<file path="src/rtl/dc_blocker_pkg.sv">
`default_nettype none
// ============================================================================
// Module   : dc_blocker_pkg
// Purpose  : Shared width helpers, output saturation and coefficient
//            constants for the multi-channel DC blocker.
// Contents : calc_idw / calc_out_dw / calc_ch_w  - derived widths
//            saturate                            - clamp to a signed width
//            ALPHA_0999                          - alpha ~0.999 at COEF_DW=16
// Revision : 1.0 - initial release
// ============================================================================
package dc_blocker_pkg;

  // Pole ~0.999 (Q0.16) for the usual receiver front-end setting.
  localparam logic [15:0] ALPHA_0999 = 16'hFFBE;

  // Internal state width: input + fractional bits + sign + one headroom bit.
  function automatic int calc_idw(input int input_dw, input int frac_bits);
    return input_dw + frac_bits + 2;
  endfunction

  // Output width: input + output fractional bits + sign.
  function automatic int calc_out_dw(input int input_dw, input int out_frac_bits);
    return input_dw + out_frac_bits + 1;
  endfunction

  // Channel index width, never narrower than one bit.
  function automatic int calc_ch_w(input int num_ch);
    return (num_ch > 1) ? $clog2(num_ch) : 1;
  endfunction

  // Clamp a wide signed value into the signed range of a w-bit result.
  function automatic logic signed [63:0] saturate(input logic signed [63:0] v,
                                                  input int                 w);
    logic signed [63:0] hi;
    logic signed [63:0] lo;
    hi = (64'sd1 <<< (w - 1)) - 64'sd1;
    lo = -(64'sd1 <<< (w - 1));
    if (v > hi) return hi;
    if (v < lo) return lo;
    return v;
  endfunction

endpackage
`default_nettype wire

</file>
<file path="src/rtl/dc_blocker_sat.sv">
`default_nettype none
// ============================================================================
// Module   : dc_blocker_sat
// Purpose  : Arithmetic right shift (floor) of an internal fixed-point value
//            followed by saturation to a signed output width. Purely
//            combinational; shared by the filter and bypass output paths.
// Ports    : i_data  in  IN_W   signed internal value
//            o_data  out OUT_W  shifted, clamped value
//            o_sat   out 1      clamping occurred
// Revision : 1.0 - initial release
// ============================================================================
module dc_blocker_sat
  import dc_blocker_pkg::*;
#(
  parameter int IN_W  = 22,
  parameter int SHIFT = 4,
  parameter int OUT_W = 17
) (
  input  logic signed [IN_W-1:0]  i_data,
  output logic signed [OUT_W-1:0] o_data,
  output logic                    o_sat
);

  logic signed [IN_W-1:0] w_shifted;
  logic signed [63:0]     w_wide;
  logic signed [63:0]     w_clamped;

  assign w_shifted = i_data >>> SHIFT;
  assign w_wide    = 64'(w_shifted);
  assign w_clamped = saturate(w_wide, OUT_W);
  assign o_data    = w_clamped[OUT_W-1:0];
  assign o_sat     = (w_clamped != w_wide);

endmodule
`default_nettype wire

</file>
<file path="src/rtl/dc_blocker_mc.sv">
`default_nettype none
// ============================================================================
// Module   : dc_blocker_mc
// Purpose  : Time-multiplexed multi-channel DC-blocking high-pass filter,
//            y[n] = x[n] - x[n-1] + alpha*y[n-1], independent state per
//            channel, fixed two-cycle latency, one sample per cycle.
// Ports    : clk, rst (async, active-high)
//            en_i       accept enable (0 drops samples, freezes state)
//            bypass_i   pass input through, state not written
//            clear_i    zero all channel state at this edge
//            alpha_i    unsigned Q0.COEF_DW pole, sampled per sample
//            valid_i / chan_i / data_i   input sample
//            valid_o / chan_o / data_o / sat_o   output sample
//            chan_err_o pulse for a valid sample on a nonexistent channel
// Revision : 1.0 - initial release
// ============================================================================
module dc_blocker_mc
  import dc_blocker_pkg::*;
#(
  parameter int NUM_CH             = 4,
  parameter int INPUT_DW           = 12,
  parameter int INPUT_SIGNED       = 0,
  parameter int INTERNAL_FRAC_BITS = 8,
  parameter int OUTPUT_FRAC_BITS   = 4,
  parameter int COEF_DW            = 16
) (
  input  logic                                                 clk,
  input  logic                                                 rst,
  input  logic                                                 en_i,
  input  logic                                                 bypass_i,
  input  logic                                                 clear_i,
  input  logic [COEF_DW-1:0]                                   alpha_i,
  input  logic                                                 valid_i,
  input  logic [calc_ch_w(NUM_CH)-1:0]                         chan_i,
  input  logic [INPUT_DW-1:0]                                  data_i,
  output logic                                                 valid_o,
  output logic [calc_ch_w(NUM_CH)-1:0]                         chan_o,
  output logic [calc_out_dw(INPUT_DW, OUTPUT_FRAC_BITS)-1:0]   data_o,
  output logic                                                 sat_o,
  output logic                                                 chan_err_o
);

  localparam int IDW    = calc_idw(INPUT_DW, INTERNAL_FRAC_BITS);
  localparam int OUT_DW = calc_out_dw(INPUT_DW, OUTPUT_FRAC_BITS);
  localparam int CH_W   = calc_ch_w(NUM_CH);
  localparam int SHIFT  = INTERNAL_FRAC_BITS - OUTPUT_FRAC_BITS;

  // Per-channel history.
  logic signed [IDW-1:0] r_x1 [NUM_CH];
  logic signed [IDW-1:0] r_y  [NUM_CH];

  // Stage-1 pipeline registers.
  logic                  r_s1_valid;
  logic [CH_W-1:0]       r_s1_ch;
  logic                  r_s1_byp;
  logic signed [IDW-1:0] r_s1_x;
  logic signed [IDW-1:0] r_s1_x1;
  logic signed [IDW-1:0] r_s1_p;

  logic                  w_ch_ok;
  logic                  w_accept;
  logic [CH_W-1:0]       w_rd_idx;
  logic                  w_fill;
  logic [IDW-1:0]        w_x_zext;
  logic signed [IDW-1:0] w_x_ext;
  logic                  w_s2_wr;
  logic                  w_fwd;
  logic signed [IDW-1:0] w_x1_rd;
  logic signed [IDW-1:0] w_y_rd;
  logic signed [COEF_DW:0]  w_alpha_s;
  logic signed [2*IDW-1:0]  w_prod;
  logic signed [IDW-1:0] w_p;
  logic signed [IDW-1:0] w_y_new;
  logic signed [OUT_DW-1:0] w_filt_data;
  logic signed [OUT_DW-1:0] w_byp_data;
  logic                  w_filt_sat;
  logic                  w_byp_sat;

  assign w_ch_ok  = (32'(chan_i) < NUM_CH);
  assign w_accept = valid_i && en_i && w_ch_ok;
  // Keep the array read inside the populated range even for rejected samples.
  assign w_rd_idx = w_ch_ok ? chan_i : '0;

  // Input extension: the two top bits beyond the shifted sample are the
  // sign/headroom bits, filled with the sign only for two's-complement input.
  assign w_fill   = (INPUT_SIGNED != 0) ? data_i[INPUT_DW-1] : 1'b0;
  assign w_x_zext = {{(IDW-INPUT_DW){w_fill}}, data_i};
  assign w_x_ext  = w_x_zext << INTERNAL_FRAC_BITS;

  // Stage 2: new output and state update for the sample registered last cycle.
  assign w_y_new = r_s1_x - r_s1_x1 + r_s1_p;
  assign w_s2_wr = r_s1_valid && !r_s1_byp;

  // When the sample behind us targets the channel being written this edge,
  // the array is one update stale, so take the values straight from stage 2.
  // A clear at the same edge wipes everything, including that update.
  assign w_fwd   = w_s2_wr && (r_s1_ch == chan_i) && !clear_i;
  assign w_x1_rd = clear_i ? '0 : (w_fwd ? r_s1_x  : r_x1[w_rd_idx]);
  assign w_y_rd  = clear_i ? '0 : (w_fwd ? w_y_new : r_y[w_rd_idx]);

  // alpha*y at double width, floor shift by COEF_DW, truncated back to IDW.
  assign w_alpha_s = {1'b0, alpha_i};
  assign w_prod    = (2*IDW)'(w_y_rd) * (2*IDW)'(w_alpha_s);
  assign w_p       = IDW'(w_prod >>> COEF_DW);

  dc_blocker_sat #(
    .IN_W  (IDW),
    .SHIFT (SHIFT),
    .OUT_W (OUT_DW)
  ) u_sat_filt (
    .i_data (w_y_new),
    .o_data (w_filt_data),
    .o_sat  (w_filt_sat)
  );

  dc_blocker_sat #(
    .IN_W  (IDW),
    .SHIFT (SHIFT),
    .OUT_W (OUT_DW)
  ) u_sat_byp (
    .i_data (r_s1_x),
    .o_data (w_byp_data),
    .o_sat  (w_byp_sat)
  );

  // Stage 1 registers and error pulse.
  always_ff @(posedge clk or posedge rst) begin
    if (rst) begin
      r_s1_valid <= 1'b0;
      r_s1_ch    <= '0;
      r_s1_byp   <= 1'b0;
      r_s1_x     <= '0;
      r_s1_x1    <= '0;
      r_s1_p     <= '0;
      chan_err_o <= 1'b0;
    end else begin
      r_s1_valid <= w_accept;
      chan_err_o <= valid_i && en_i && !w_ch_ok;
      if (w_accept) begin
        r_s1_ch  <= chan_i;
        r_s1_byp <= bypass_i;
        r_s1_x   <= w_x_ext;
        r_s1_x1  <= w_x1_rd;
        r_s1_p   <= w_p;
      end
    end
  end

  // Channel state: clear has priority over the stage-2 write.
  always_ff @(posedge clk or posedge rst) begin
    if (rst) begin
      for (int c = 0; c < NUM_CH; c++) begin
        r_x1[c] <= '0;
        r_y[c]  <= '0;
      end
    end else begin
      for (int c = 0; c < NUM_CH; c++) begin
        if (clear_i) begin
          r_x1[c] <= '0;
          r_y[c]  <= '0;
        end else if (w_s2_wr && (r_s1_ch == CH_W'(c))) begin
          r_x1[c] <= r_s1_x;
          r_y[c]  <= w_y_new;
        end
      end
    end
  end

  // Stage 2 output registers.
  always_ff @(posedge clk or posedge rst) begin
    if (rst) begin
      valid_o <= 1'b0;
      chan_o  <= '0;
      data_o  <= '0;
      sat_o   <= 1'b0;
    end else begin
      valid_o <= r_s1_valid;
      if (r_s1_valid) begin
        chan_o <= r_s1_ch;
        data_o <= r_s1_byp ? w_byp_data : w_filt_data;
        sat_o  <= r_s1_byp ? 1'b0 : w_filt_sat;
      end else begin
        sat_o  <= 1'b0;
      end
    end
  end

  // The bypass path never clamps at these widths; its flag is intentionally
  // not propagated.
  logic w_unused;
  assign w_unused = w_byp_sat;

endmodule
`default_nettype wire
</file>
<file path="config.mk">
export PLATFORM = ihp-sg13g2
export DESIGN_NAME = dc_blocker_mc
export DESIGN_NICKNAME = d
export VERILOG_FILES = /design/src/rtl/dc_blocker_pkg.sv /design/src/rtl/dc_blocker_sat.sv /design/src/rtl/dc_blocker_mc.sv
export SDC_FILE = /design/constraint.sdc
export NUM_CORES = 1
export LEC_CHECK = 0
export BUFFER_PORTS_ARGS = -buffer_cell sg13g2_buf_2
export CORE_MARGIN = 20
export CORE_UTILIZATION = 60
export DETAILED_ROUTE_END_ITERATION = 10
export HOLD_SLACK_MARGIN = 0.15
export MAX_ROUTING_LAYER = Metal4
export PLACE_DENSITY = 0.74
export SLEW_MARGIN = 20
export SYNTH_ARGS = -nofsm -noshare
export SYNTH_HDL_FRONTEND = slang
export SYNTH_SLANG_ARGS = --single-unit
</file>
<file path="constraint.sdc">
create_clock -name clk -period 9.2 [get_ports clk]
set_input_delay 2.3 -clock clk [delete_from_list [all_inputs] [get_ports clk]]
set_output_delay 2.3 -clock clk [all_outputs]
set_load 0.01 [all_outputs]
</file>
# [Word level (Yosys, flattened, before mapping)]
# Index checks and enable logic that the tools add are counted.
[totals] output_inout_bits=22 input_bits=36 ramBits=0 mem_bits_ro=0 word_cells=90 latchBits=0 memories=0 reg_bits=257
[op_classes] shifts=0 bitwise=1 n_eq_ne=5 n_reduce_logical=15 n_lt_le_gt_ge=5 n_div=0 add_sub_neg=2 n_mux=43 multipliers=1
[ops] operator="22-bit two-way mux" n=24
[ops] operator="64-bit two-way mux" n=4
[ops] operator="22-bit binary-select mux with 2-bit select" n=2
[ops] operator="17-bit two-way mux" n=5
[ops] operator="64-bit by 18-bit != test with 1-bit output" n=1
[ops] operator="22-bit by 17-bit multiplier with 38-bit output" n=1
[ops] operator="22-bit adder" n=1
[ops] operator="21-bit by 22-bit subtractor with 22-bit output" n=1
[ops] operator="18-bit by 17-bit greater-than comparator with 1-bit output, second input constant" n=1
[ops] operator="18-bit by 17-bit less-than comparator with 1-bit output, second input constant" n=1
[ops] operator="17-bit less-than comparator, second input constant" n=1
[ops] operator="16-bit greater-than comparator, second input constant" n=1
[ops] operator="1-bit logical AND" n=8
[ops] operator="1-bit two-way mux" n=8
[ops] operator="2-bit nonzero test" n=4
[ops] operator="2-bit equality test, second input constant" n=2
[ops] operator="3-bit >= comparator, second input constant" n=1
[ops] operator="2-bit NOT with 3-bit output" n=1
[ops] operator="2-bit by 1-bit equality test with 1-bit output, second input constant" n=1
[ops] operator="2-bit equality test" n=1
[ops] operator="1-bit zero test" n=2
[ops] operator="2-bit zero test" n=1

# [Depth between registers and ports, before layout]
[depth] word_depth=10 ltp_mapped=50 depth_no_buf=35

# [Modules after synthesis]
# Synthesis repeated with hierarchy kept, for this count alone.
[unflattened] cells_unflattened=4800 area_unflattened_um2=57151.6
[modules_own_cells] module="dc_blocker_mc" instances=1 area_each_um2=55583.9 seq_area_each_um2=10140.7 cells_per_inst=4688
[modules_own_cells] module="dc_blocker_sat" instances=2 area_each_um2=783.8 seq_area_each_um2=0.0 cells_per_inst=56

# [Worst setup path after synthesis]
# Ideal clock, no wire load.
[synth_path] kind="input-to-reg" startpoint="input chan_i[0]" endpoint="register r_s1_p[21]" required_time_ns=9.082 stages=43 setup_time_ns=0.118 path_slack_ns=2.135 n_path_buf=8 arrival_time_ns=6.947 path_cell_list="buf_8 -> xor2_1 -> or4_1 -> buf_8 -> buf_8 -> mux2_1 -> buf_2 -> a221oi_1 -> o21ai_1 -> buf_1 -> and3_1 -> buf_2 -> or4_1 -> buf_1 -> and3_1 -> a221oi_1 -> xor2_1 -> xor2_1 -> (+7 left out) -> a21oi_1 -> o21ai_1 -> a21oi_2 -> o21ai_1 -> a22oi_1 -> o21ai_1 -> a21oi_1 -> o21ai_1 -> a21oi_2 -> o21ai_1 -> a21o_1 -> buf_4 -> a21oi_2 -> nor2_2 -> o21ai_1 -> a221oi_1 -> xnor2_1 -> mux2_1"
[synth_via] elab_chain_len=7 word_cells_on_any_way=10 classes_between="mul (1); eq/ne (1); mux (5); bitwise (1); reduce/logical (2)"
[synth_rtl] element="from (decl)" line_no="dc_blocker_mc.sv:34" text="input logic [calc_ch_w(NUM_CH)-1:0] chan_i,"
[synth_rtl] element="2-bit NOT with 3-bit output (implied by the code)" line_no="dc_blocker_mc.sv:99" text="assign w_y_rd = clear_i ? '0 : (w_fwd ? w_y_new : r_y[w_rd_idx]);"
[synth_rtl] element="22-bit binary-select mux with 2-bit select" line_no="dc_blocker_mc.sv:99"
[synth_rtl] element="22-bit two-way mux (implied by the code) (2 in a row)" line_no="dc_blocker_mc.sv:99"
[synth_rtl] element="22-bit two-way mux * (2 in a row)" line_no="dc_blocker_mc.sv:99"
[synth_rtl] element="22-bit by 17-bit multiplier with 38-bit output *" line_no="dc_blocker_mc.sv:103" text="assign w_prod = (2*IDW)'(w_y_rd) * (2*IDW)'(w_alpha_s);"
[synth_rtl] element="to (signal assigned)" line_no="dc_blocker_mc.sv:144" text="r_s1_p <= w_p;"
[synth_rtl] element="to (decl)" line_no="dc_blocker_mc.sv:58" text="logic signed [IDW-1:0] r_s1_p;"
# Every way passes the cells marked *; elsewhere a longest branch is shown, timed or not. The select of a mux whose other input is x is not followed.
# A chain may end at the register's enable or synchronous reset.

# [Worst setup path after layout]
[layout_path] startpoint="input chan_i[1]" endpoint="register r_s1_p[20]"
# The elaborated chain is that of the path after synthesis.

==> reports/results.txt <==
Status: completed
Final setup violation count: 0
Synth top area share: 17.9%
Flop2flop setup slack: 2350 ps
First-pass GRT wire length: 205000 um
Starting density of the core: 61.1%
Worst Path Buf+Inv: 3
RSZ-0062 raised after global routing: false
Max-fanout violation count: 0
Latest clock arrival within the worst-skew pair: 250 ps
Fin. max-slew vios: 0
Register share of total power: 39.3%
Leakage: 2.53 uW
IO Count: 58
Vias in the first global route: 30500
Tightest Hold Check Type: reg -> reg
Clock slew at reported path FFs: 20 ps
Routed wire length: 136000 um
Metal4 wire length: 10900 um
Nets@finish: 4697
Metal2 Wirelength: 64300 um
Slew HR: 68.9%
Antenna-violating nets left: 0
Clock skew: 5.44 ps
Initial DRC Count: 2582
Most common cell in the netlist: nand2_1
Share of layout cells above drive strength 1: 2.81%
Placed cell area: 0.0539 sq mm
Drt pass-1 iters: 6
Cell Rows: 80
CP max FO: 8
Max_cap viols: 0
Final Hold Viols: 0
GRT Util Overall: 19.3%
Req. time, crit path: 9330 ps
Port Buffers: 56
Worst Setup End Kind: flip-flop
Most used cell, CP: o21ai_1
Yosys reg bits: 207
Synthesized cell area: 0.0567 sq mm
Final core utilization: 59.8%
H-tree depth: 2
Tap Cells: 0
Fin crit period: 8550 ps
Layout filler cell count: 5315
GPL Wtd Cong: 0.710
Slew @ Worst Pin: 779 ps
Pwr/cell area: 66.4 mW/mm^2
Routed len/inst: 29.2 um
Die W: 347 um
Combinational share of power: 39.4%
Power, Total: 3680 uW
Setup TNS: 0 ps
Postcts setup bufs: 0
Clock sinks: 207
GR Overflow Total: 0
Internal: 2380 uW
Largest net degree at the start of global routing: 9
CTS tree: done
Core box area: 0.0928 sq mm
CTS Hold Bufs: 0
Post-Syn Instances: 4817
Fmax: 0.117 GHz
CP Class: in -> reg
Area delta synth->final: -2.20%
Sequential fraction of the synthesis area: 17.9%
Slowest-stage cell, CP: o21ai_1
CP startpoint kind: input port
Post_cts resized: 0
Metal3 WL post-DR: 61000 um
Yosys warns: 1
Clk buf depth: 3
Design area: 0.0554 sq mm
Switching power of the nets: 1300 uW
Clock root cell: buf_16
Arr. time, crit path: 8680 ps
Post-DR vias/cell: 7.04
Die area: 0.121 sq mm
Clock power frac: 21.4%
DR DRC count: 0
Dominant synthesized flop cell: dfrbpq_1
Total number of vias: 32800
Synth cell types: 42
Maximum vdd drop: 0.00240 V
Synth area leaders: dfrbpq_1 (18%), xnor2_1 (12%), nand2_1 (9.6%)
Height of the die: 347 um
Final period utilization: 92.9%
TritonCTS Buffers: 31
Max incr delay on CP: 430 ps
Top cells by count, synth: nand2_1 (751), a21oi_1 (457), xnor2_1 (452), nor2_1 (437), o21ai_1 (392)
N_diodes: 0
Yosys top cell by area: dfrbpq_1
Crit-path leading delay family: compound AO/OA/AOI/OAI gates
HPWL Detailed: 112000 um
Syn Nets: 4853
Mean Syn Cell Area: 11.8 sq um
Initial antenna violation count: 0
Switching fraction of total power: 35.3%
[layout make-up]
type                            instances  area [sq um]  share of cell area [%]
Clock inverter                          1          5.44                 0.00982
Multi-Input combinational cell       3894         40100                    72.3
Timing Repair Buffer                  407          3060                    5.52
Clock buffer                           33          1500                    2.70
Sequential cell                       207         10100                    18.3
Inverter                              119           650                    1.17
Tie cell                                1          7.26                  0.0131
[logic make-up (layout without fill, tap and decap cells)]
family	after synthesis	count (layout)	synth area share [%]
buffers and inverters	715	560	11.4
AOI/OAI and AO/OA	1172	1172	20.8
muxes	101	101	4.40
xor gates and xnor gates	629	629	16.1
and+or+nand+nor	1992	1992	29.4
other	1	1	0.0128
DFF	207	207	17.9
[metrics by stage]
stage          hold WS [ps]  std cells  setup WS (ps)
2_1_floorplan           192       4817           2130
3_3_place_gp            281       4628            756
3_5_place_dp            283       4628            584
4_1_cts                 289       4662            857
5_1_grt                 311       4662            248
6_report                287       4662            653
[power groups by stage]
stage / sequential, uW / combinational [uW] / clock, uW
6_report: 1450 / 1450 / 787
5_1_grt: 1460 / 1580 / 815
4_1_cts: 1450 / 1430 / 783
3_5_place_dp: 1450 / 1420 / 0
3_3_place_gp: 1450 / 1400 / 0
2_1_floorplan: 1420 / 1190 / 0
[worst min-delay path: cells and delay by family, from the launching register on]
kind	cells	cell delay, ps
AO/OA/AOI/OAI	1	40
buffers and inverters	1	30
flip-flops	1	170
[flip-flops by register name, summed over array words and instances (netlist names)]
| register | flops |
|---|---|
| r_s1_p | 22 |
| r_s1_ch | 2 |
| r_s1_byp | 1 |
| data_o | 17 |
| r_s1_x1 | 12 |
| sat_o | 1 |
| r_s1_x | 12 |
| r_s1_valid | 1 |
| valid_o | 1 |
| r_x1 | 48 |
| r_y | 88 |
| chan_o | 2 |
[metal layers]
metal / track usage [%] / share of wire, %
Metal2: 34.2 / 47
Metal3: 22.6 / 45
Metal4: 0.331 / 8.0
Metal5: - / 0
[final timing paths]
path	start	to	cells past startpoint
min	chan_o[0]$_DFFE_PP0P_	chan_o[0]$_DFFE_PP0P_	2
max reg2reg	r_s1_valid$_DFF_PP0_	r_s1_p[20]$_DFFE_PP0P_	36
max	chan_i[1]	r_s1_p[20]$_DFFE_PP0P_	37
min in group asynchronous	rst	r_x1[75]$_DFFE_PP0P_	2
max in group asynchronous	rst	r_s1_p[0]$_DFFE_PP0P_	9
min reg2reg	chan_o[0]$_DFFE_PP0P_	chan_o[0]$_DFFE_PP0P_	2
[cell usage in the layout, fill, tap and decap left out, drive strengths merged, types with 141 or more instances in the layout]
master	count
o21ai	392
nand3	141
xor2	177
and2	144
nand2	754
buf	440
xnor2	452
nor2	444
dfrbpq	207
a21oi	469
Note: power is estimated with default switching activity, not from simulation.
